**src/rtl/store_stage.sv**
```systemverilog
// store_stage: final pipeline stage. Retires execute-stage packets by
// performing register writes, lane-serial memory loads/stores, fetch
// redirects and halt.
//
//   state         | meaning
//   --------------+------------------------------------------------------
//   ST_IDLE       | ready for a packet; one-cycle ops retire from here
//   ST_MEM_REQ    | request for current lane presented, waiting for ready
//   ST_MEM_WAIT   | load issued for current lane, waiting for response
//   ST_WRITEBACK  | load result (rf write or PC redirect) pulsing
//   ST_HALTED     | HALT retired; nothing accepted until reset
module store_stage #(
  parameter int NUM_LANES = 4,
  parameter int DATA_W    = 64,
  parameter int REG_ID_W  = 5,
  parameter int REG_PC_ID = 31
) (
  input  logic                          clk,
  input  logic                          reset_n,

  input  logic                          in_valid,
  output logic                          in_ready,
  input  logic [2:0]                    in_op,
  input  logic [NUM_LANES-1:0]          in_exec_mask,
  input  logic [DATA_W-1:0]             in_pc,
  input  logic [REG_ID_W-1:0]           in_reg_id,
  input  logic [NUM_LANES*DATA_W-1:0]   in_vec_a,
  input  logic [NUM_LANES*DATA_W-1:0]   in_vec_b,
  input  logic [DATA_W-1:0]             in_target0,
  input  logic [DATA_W-1:0]             in_target1,
  input  logic [NUM_LANES-1:0]          in_mask0,
  input  logic [NUM_LANES-1:0]          in_mask1,

  output logic                          mem_req_valid,
  input  logic                          mem_req_ready,
  output logic                          mem_req_write,
  output logic [DATA_W-1:0]             mem_req_addr,
  output logic [DATA_W-1:0]             mem_req_wdata,
  input  logic                          mem_rsp_valid,
  input  logic [DATA_W-1:0]             mem_rsp_data,

  output logic                          rf_we,
  output logic [REG_ID_W-1:0]           rf_reg_id,
  output logic [NUM_LANES-1:0]          rf_lane_mask,
  output logic [NUM_LANES*DATA_W-1:0]   rf_wdata,

  output logic                          br_valid,
  output logic                          br_two_way,
  output logic [DATA_W-1:0]             br_target0,
  output logic [DATA_W-1:0]             br_target1,
  output logic [NUM_LANES-1:0]          br_mask0,
  output logic [NUM_LANES-1:0]          br_mask1,

  output logic                          halted,
  output logic                          err_bad_op
);

  localparam int VEC_W  = NUM_LANES * DATA_W;
  localparam int LANE_W = (NUM_LANES > 1) ? $clog2(NUM_LANES) : 1;

  localparam logic [2:0] OP_HALT   = 3'd0;
  localparam logic [2:0] OP_JMP    = 3'd1;
  localparam logic [2:0] OP_CJMP   = 3'd2;
  localparam logic [2:0] OP_LOAD   = 3'd3;
  localparam logic [2:0] OP_STORE  = 3'd4;
  localparam logic [2:0] OP_SETREG = 3'd5;

  typedef enum logic [2:0] {
    ST_IDLE,
    ST_MEM_REQ,
    ST_MEM_WAIT,
    ST_WRITEBACK,
    ST_HALTED
  } state_e;

  state_e                 state_q;
  logic                   is_load_q;
  logic [REG_ID_W-1:0]    reg_id_q;
  logic [NUM_LANES-1:0]   mask_q;
  logic [VEC_W-1:0]       vec_a_q;
  logic [VEC_W-1:0]       vec_b_q;
  logic [NUM_LANES-1:0]   rem_q;
  logic [LANE_W-1:0]      lane_q;
  logic [VEC_W-1:0]       buf_q;

  logic                   rf_we_q;
  logic [REG_ID_W-1:0]    rf_reg_id_q;
  logic [NUM_LANES-1:0]   rf_lane_mask_q;
  logic [VEC_W-1:0]       rf_wdata_q;

  logic                   br_valid_q;
  logic                   br_two_way_q;
  logic [DATA_W-1:0]      br_target0_q;
  logic [DATA_W-1:0]      br_target1_q;
  logic [NUM_LANES-1:0]   br_mask0_q;
  logic [NUM_LANES-1:0]   br_mask1_q;

  logic                   halted_q;
  logic                   err_q;

  logic [DATA_W-1:0]      cur_addr;
  logic [DATA_W-1:0]      cur_wdata;
  logic [VEC_W-1:0]       buf_d;
  logic [NUM_LANES-1:0]   rem_d;
  logic [LANE_W-1:0]      first_lane;
  logic [DATA_W-1:0]      pc_target;

  // The PC travels with the packet but retirement never needs it.
  logic unused_pc;
  assign unused_pc = ^in_pc;

  function automatic logic [LANE_W-1:0] low_lane(input logic [NUM_LANES-1:0] m);
    logic [LANE_W-1:0] idx;
    idx = '0;
    for (int i = NUM_LANES - 1; i >= 0; i--) begin
      if (m[i]) idx = LANE_W'(i);
    end
    return idx;
  endfunction

  // Current-lane operand select, lane retirement and load-buffer merge.
  always_comb begin
    cur_addr   = '0;
    cur_wdata  = '0;
    buf_d      = buf_q;
    rem_d      = rem_q;
    pc_target  = '0;
    first_lane = low_lane(mask_q);
    for (int i = 0; i < NUM_LANES; i++) begin
      if (lane_q == LANE_W'(i)) begin
        cur_addr                   = vec_a_q[i*DATA_W +: DATA_W];
        cur_wdata                  = vec_b_q[i*DATA_W +: DATA_W];
        buf_d[i*DATA_W +: DATA_W]  = mem_rsp_data;
        rem_d[i]                   = 1'b0;
      end
    end
    for (int i = 0; i < NUM_LANES; i++) begin
      if (first_lane == LANE_W'(i)) pc_target = buf_d[i*DATA_W +: DATA_W];
    end
  end

  // Packet capture, lane sequencing and registered side-effect outputs.
  always_ff @(posedge clk or negedge reset_n) begin
    if (!reset_n) begin
      state_q        <= ST_IDLE;
      is_load_q      <= 1'b0;
      reg_id_q       <= '0;
      mask_q         <= '0;
      vec_a_q        <= '0;
      vec_b_q        <= '0;
      rem_q          <= '0;
      lane_q         <= '0;
      buf_q          <= '0;
      rf_we_q        <= 1'b0;
      rf_reg_id_q    <= '0;
      rf_lane_mask_q <= '0;
      rf_wdata_q     <= '0;
      br_valid_q     <= 1'b0;
      br_two_way_q   <= 1'b0;
      br_target0_q   <= '0;
      br_target1_q   <= '0;
      br_mask0_q     <= '0;
      br_mask1_q     <= '0;
      halted_q       <= 1'b0;
      err_q          <= 1'b0;
    end else begin
      rf_we_q    <= 1'b0;
      br_valid_q <= 1'b0;
      case (state_q)
        ST_IDLE: begin
          if (in_valid) begin
            is_load_q <= (in_op == OP_LOAD);
            reg_id_q  <= in_reg_id;
            mask_q    <= in_exec_mask;
            vec_a_q   <= in_vec_a;
            vec_b_q   <= in_vec_b;
            rem_q     <= in_exec_mask;
            lane_q    <= low_lane(in_exec_mask);
            buf_q     <= '0;
            case (in_op)
              OP_HALT: begin
                state_q  <= ST_HALTED;
                halted_q <= 1'b1;
              end
              OP_JMP: begin
                br_valid_q   <= 1'b1;
                br_two_way_q <= 1'b0;
                br_target0_q <= in_target0;
                br_target1_q <= '0;
                br_mask0_q   <= in_exec_mask;
                br_mask1_q   <= '0;
              end
              OP_CJMP: begin
                br_valid_q   <= 1'b1;
                br_two_way_q <= 1'b1;
                br_target0_q <= in_target0;
                br_target1_q <= in_target1;
                br_mask0_q   <= in_mask0;
                br_mask1_q   <= in_mask1;
              end
              OP_LOAD, OP_STORE: begin
                // An empty mask retires here with no memory traffic.
                if (|in_exec_mask) state_q <= ST_MEM_REQ;
              end
              OP_SETREG: begin
                if (|in_exec_mask) begin
                  rf_we_q        <= 1'b1;
                  rf_reg_id_q    <= in_reg_id;
                  rf_lane_mask_q <= in_exec_mask;
                  rf_wdata_q     <= in_vec_a;
                end
              end
              default: err_q <= 1'b1;
            endcase
          end
        end
        ST_MEM_REQ: begin
          if (mem_req_ready) begin
            if (is_load_q) begin
              state_q <= ST_MEM_WAIT;
            end else begin
              rem_q  <= rem_d;
              lane_q <= low_lane(rem_d);
              if (rem_d == '0) state_q <= ST_IDLE;
            end
          end
        end
        ST_MEM_WAIT: begin
          if (mem_rsp_valid) begin
            buf_q  <= buf_d;
            rem_q  <= rem_d;
            lane_q <= low_lane(rem_d);
            if (rem_d != '0) begin
              state_q <= ST_MEM_REQ;
            end else begin
              state_q <= ST_WRITEBACK;
              // A load into the PC register becomes a redirect instead.
              if (reg_id_q == REG_ID_W'(REG_PC_ID)) begin
                br_valid_q   <= 1'b1;
                br_two_way_q <= 1'b0;
                br_target0_q <= pc_target;
                br_target1_q <= '0;
                br_mask0_q   <= mask_q;
                br_mask1_q   <= '0;
              end else begin
                rf_we_q        <= 1'b1;
                rf_reg_id_q    <= reg_id_q;
                rf_lane_mask_q <= mask_q;
                rf_wdata_q     <= buf_d;
              end
            end
          end
        end
        ST_WRITEBACK: state_q <= ST_IDLE;
        ST_HALTED:    state_q <= ST_HALTED;
        default:      state_q <= ST_IDLE;
      endcase
    end
  end

  assign in_ready      = (state_q == ST_IDLE);
  assign mem_req_valid = (state_q == ST_MEM_REQ);
  assign mem_req_write = mem_req_valid & ~is_load_q;
  assign mem_req_addr  = cur_addr;
  assign mem_req_wdata = cur_wdata;

  assign rf_we         = rf_we_q;
  assign rf_reg_id     = rf_reg_id_q;
  assign rf_lane_mask  = rf_lane_mask_q;
  assign rf_wdata      = rf_wdata_q;

  assign br_valid      = br_valid_q;
  assign br_two_way    = br_two_way_q;
  assign br_target0    = br_target0_q;
  assign br_target1    = br_target1_q;
  assign br_mask0      = br_mask0_q;
  assign br_mask1      = br_mask1_q;

  assign halted        = halted_q;
  assign err_bad_op    = err_q;

endmodule

```
**config.mk**
```make
export PLATFORM = asap7
export DESIGN_NAME = store_stage
export DESIGN_NICKNAME = d
export VERILOG_FILES = /design/src/rtl/store_stage.sv
export SDC_FILE = /design/constraint.sdc
export NUM_CORES = 2
export LEC_CHECK = 0
export ABC_AREA = 1
export BUFFER_PORTS_ARGS = -buffer_cell BUFx2_ASAP7_75t_R
export CAP_MARGIN = 5
export CORE_AREA = 1 1 45 45.2
export CORNER = TC
export CTS_CLUSTER_DIAMETER = 30
export DETAILED_ROUTE_END_ITERATION = 12
export DIE_AREA = 0 0 46 46.2
export HOLD_SLACK_MARGIN = 10.0
export MAX_ROUTING_LAYER = M5
export PLACE_DENSITY = 0.86
export SETUP_SLACK_MARGIN = 15.0
export SLEW_MARGIN = 20
export SYNTH_ARGS = -nofsm -noshare
export SYNTH_HDL_FRONTEND = slang
export SYNTH_SLANG_ARGS = --single-unit
export TNS_END_PERCENT = 1
```
**constraint.sdc**
```tcl
# times in ps, capacitances in fF
create_clock -name clk -period 790 [get_ports clk]
set_input_delay 39.5 -clock clk [delete_from_list [all_inputs] [get_ports clk]]
set_output_delay 39.5 -clock clk [all_outputs]
set_load 1 [all_outputs]
```
==> qor.yml <==
layout:
  stdcell_area_mm2: 0.00136
  antenna_cells: 0
  final_layout_size_suffix_gt1_share_pct: 37.8
  nNetsFinal: 12600
  fill_cells: 6126
  fin_util_pct: 70.2
  area.growth.synth_to_final_pct: 34.5
die:
  core_area_mm2: 0.00193
  io-pin-count: 1330
  rows: 163
  die_h_um: 46.2
  initial_core_util_pct: 52.2
  die_area_mm2: 0.00213
  die_width_um: 46
synth:
  yosys.cell_count.top_type: "NOR2x1"
  synth_fa_ha_area_share_pct: 0
  synth-main-ff-cell: "DFFASRHQNx1"
  ys_types: 28
  synthXorXnorAreaFrac_pct: 0
  yosysTopAreaCell: "DFFASRHQNx1"
  yosys-top-cells-area: "DFFASRHQNx1 45%, NOR2x1 13%, OAI21x1 7.4%"
  seq_area_frac_synth_pct: 44.8
  ys_ff_latch: 1193
  netlist_instances: 7366
  synth-async-reset-ratio_pct: 100
  synth_compound_area_share_pct: 26.2
  synth.top_cell.area_share_pct: 44.8
  netlist_top_cells_count: "1,455 x NOR2x1, 1,193 x DFFASRHQNx1, 794 x NAND2x1"
  synthSimpleGateAreaFrac_pct: 22.2
  synth.avg_cell_area_um2: 0.137
  synth_comb_area_leader: "compound AO/OA/AOI/OAI gates"
  synthesis.area_mm2: 0.00101
  yosysWarnings: 1
cts:
  cts_root_buf: "BUFx16f"
  htree_num_levels: 3
  cts.path.max_buffers: 3
  cts_tree: "done"
  clk_pin_slew_ps: 23
  clock-sinks: 1193
  cts-buffers-inserted: 69
  clk_latency_ps: 102
drt:
  wl_m3_mm: 21.0
  via_per_inst: 8.42
  drt_iter0_markers: 3797
  routed-via-count: 103000
  drc_errors: 0
  firstDrtPassIters: 6
  wl_m2_mm: 9.41
  wl_per_cell_um: 3.50
  wl_m4_mm: 9.25
  wl_mm: 43.0
  drtAntennaViolNets: 0
timing:
  tns_ps: 0
  setup_violations: 0
  layout_setup_ws_ps: 86.2
  fin_crit_ps: 704
  rsz0062_at_grt: "false"
  fmax_ghz: 1.42
  slew_headroom_pct: -33.9
  post-route-period-util_pct: 89.1
  final.setup_skew_ps: 14.1
  hold_viol: 0
  tightest_slew_ps: 428
  slew_viol_final: 97
run:
  max_cap_viol_count: 0
global_route:
  grt_pass1_wl_mm: 54.0
  track_usage_pct: 26.9
  grt_max_degree: 134
  grt_pass1_vias: 84600
  grt.overflow.total: 0
placement:
  io_buffers: 1265
  post-place-ws_ps: 177
  dpl_cell_area_mm2: 0.00114
  gp_congestion: 0.699
  hpwl_mm: 21.7
critical_path:
  start_kind: "flip-flop"
  crit_path_end_kind: "primary output"
  criticalPathCategory: "reg2out"
  required_ps: 751
  worstPathMaxFanout: 61
  cp_data_arrival_time_ps: 664
pwr:
  p_seq_share_pct: 29.7
  vdd_drop_max_v: 0.00557
  pwr-share-comb_pct: 56.2
  switching_power_mw: 5.14
  power.static_leakage_nw: 968
  power_density_mw_per_mm2: 8670
  power.share.clock_pct: 14.1
  p_int_mw: 6.64
  switching_share_pct: 43.6
worst_hold_path:
  hp-class: "in2reg"
outcome:
  outcome: "finished, violations left"
  failed_checks: "max-slew violations"
## metal layers
layer	vias to the layer above	track usage, %	part of all wire [%]
M4	3170	8.85	21
M7	-	-	0
M5	0	7.79	7.9
M1	31500	-	-
M6	0	-	0
M2	51700	42.3	22
M3	17000	42.8	49
## metrics by stage
| step | hold slack [ps] | instances | total power [mW] |
|---|---|---|---|
| floorplan | 18.3 | 8558 | 7.50 |
| global route | 5.66 | 12300 | 11.9 |
| detailed placement | 52.0 | 9800 | 8.82 |
| CTS | -34.0 | 11900 | 11.0 |
| global placement | 52.5 | 9796 | 8.72 |
| finish | 9.15 | 12300 | 11.8 |
## kinds of logic after synthesis
family          Yosys count
compound gates         2478
other cells               1
buf+inv                1166
simple gates           2528
flops                  1193
## power by group through the flow
stage                     Clock [mW]  Combinational (mW)  Sequential, mW
after floorplan                    0                4.15            3.35
after global placement             0                5.33            3.40
after detailed placement           0                5.40            3.42
after CTS                       1.61                6.04            3.39
after global routing            1.68                6.70            3.50
final                           1.66                6.62            3.50
## repair_timing
action | CTS | global route
setup endpoints to repair | 0 | 0
hold endpoints to repair | 1227 | 343
setup buffers | 0 | 0
hold buffers | 1986 | 360
## layout by cell type (no fill, tap or decap), types with 2 or more instances in the layout
cell type	n
NOR3x1	30
OR3x1	122
BUFx8	16
BUFx16f	13
BUFx24	80
INVx2	3
NAND2x2	3
OA21x2	415
BUFx12f	4
AND3x1	3
TIEHIx1	1193
OAI22x1	5
AO221x1	4
INVx4	7
NOR2x1	1455
DFFASRHQNx1	1193
AO21x1	766
INVx5	7
INVx3	8
INVx8	2
CKINVDCx6p67	3
OA22x2	68
NAND3x1	4
AOI22x1	69
AOI21x1	510
BUFx3	71
BUFx6f	42
AND2x2	114
OAI21x1	640
BUFx10	18
INVx1	596
INVx6	2
NAND2x1	793
BUFx2	3616
## final cells by class
class / instances / area [um^2] / area share [%]
inverters: 604 / 26.7 / 1.96
clock buffers: 94 / 32.9 / 2.42
flip-flops and latches: 1193 / 452 / 33.3
multi-input cells: 5006 / 489 / 36.0
well taps: 408 / 11.9 / 0.876
tie cells: 1193 / 52.2 / 3.84
repair buffers: 3766 / 290 / 21.3
clock inverters: 25 / 3.38 / 0.249
## worst max-delay path: stages, from the launching register on
cell and delay (ps):
DFFASRHQNx1 70, BUFx3 64, NOR2x1 80, BUFx10 48, BUFx24 40, AO221x1 80, BUFx2 26
## final timing paths
check | slack (ps) | startpoint | cells after the start | to
worst max-delay path | 86 | lane_q[1] | 6 | mem_req_addr[45]
worst min-delay path | 9 | in_vec_b[57] | 5 | vec_b_q[57]
worst max register to register | 137 | state_q[0] | 6 | vec_a_q[80]
worst min register to register | 57 | buf_q[139] | 1 | buf_q[139]
max in group asynchronous | 597 | reset_n | 6 | vec_b_q[45]
min in group asynchronous | 32 | reset_n | 5 | rf_wdata[224]
## flip-flops by register name, summed over array words and instances (netlist names), 4 cells and up
name,flops
br_mask0,4
br_mask1,4
br_target0,64
br_target1,64
buf_q,256
mask_q,4
reg_id_q,5
rem_q,4
rf_lane_mask,4
rf_reg_id,5
rf_wdata,256
vec_a_q,256
vec_b_q,256
(Power assumes the default switching activity.)
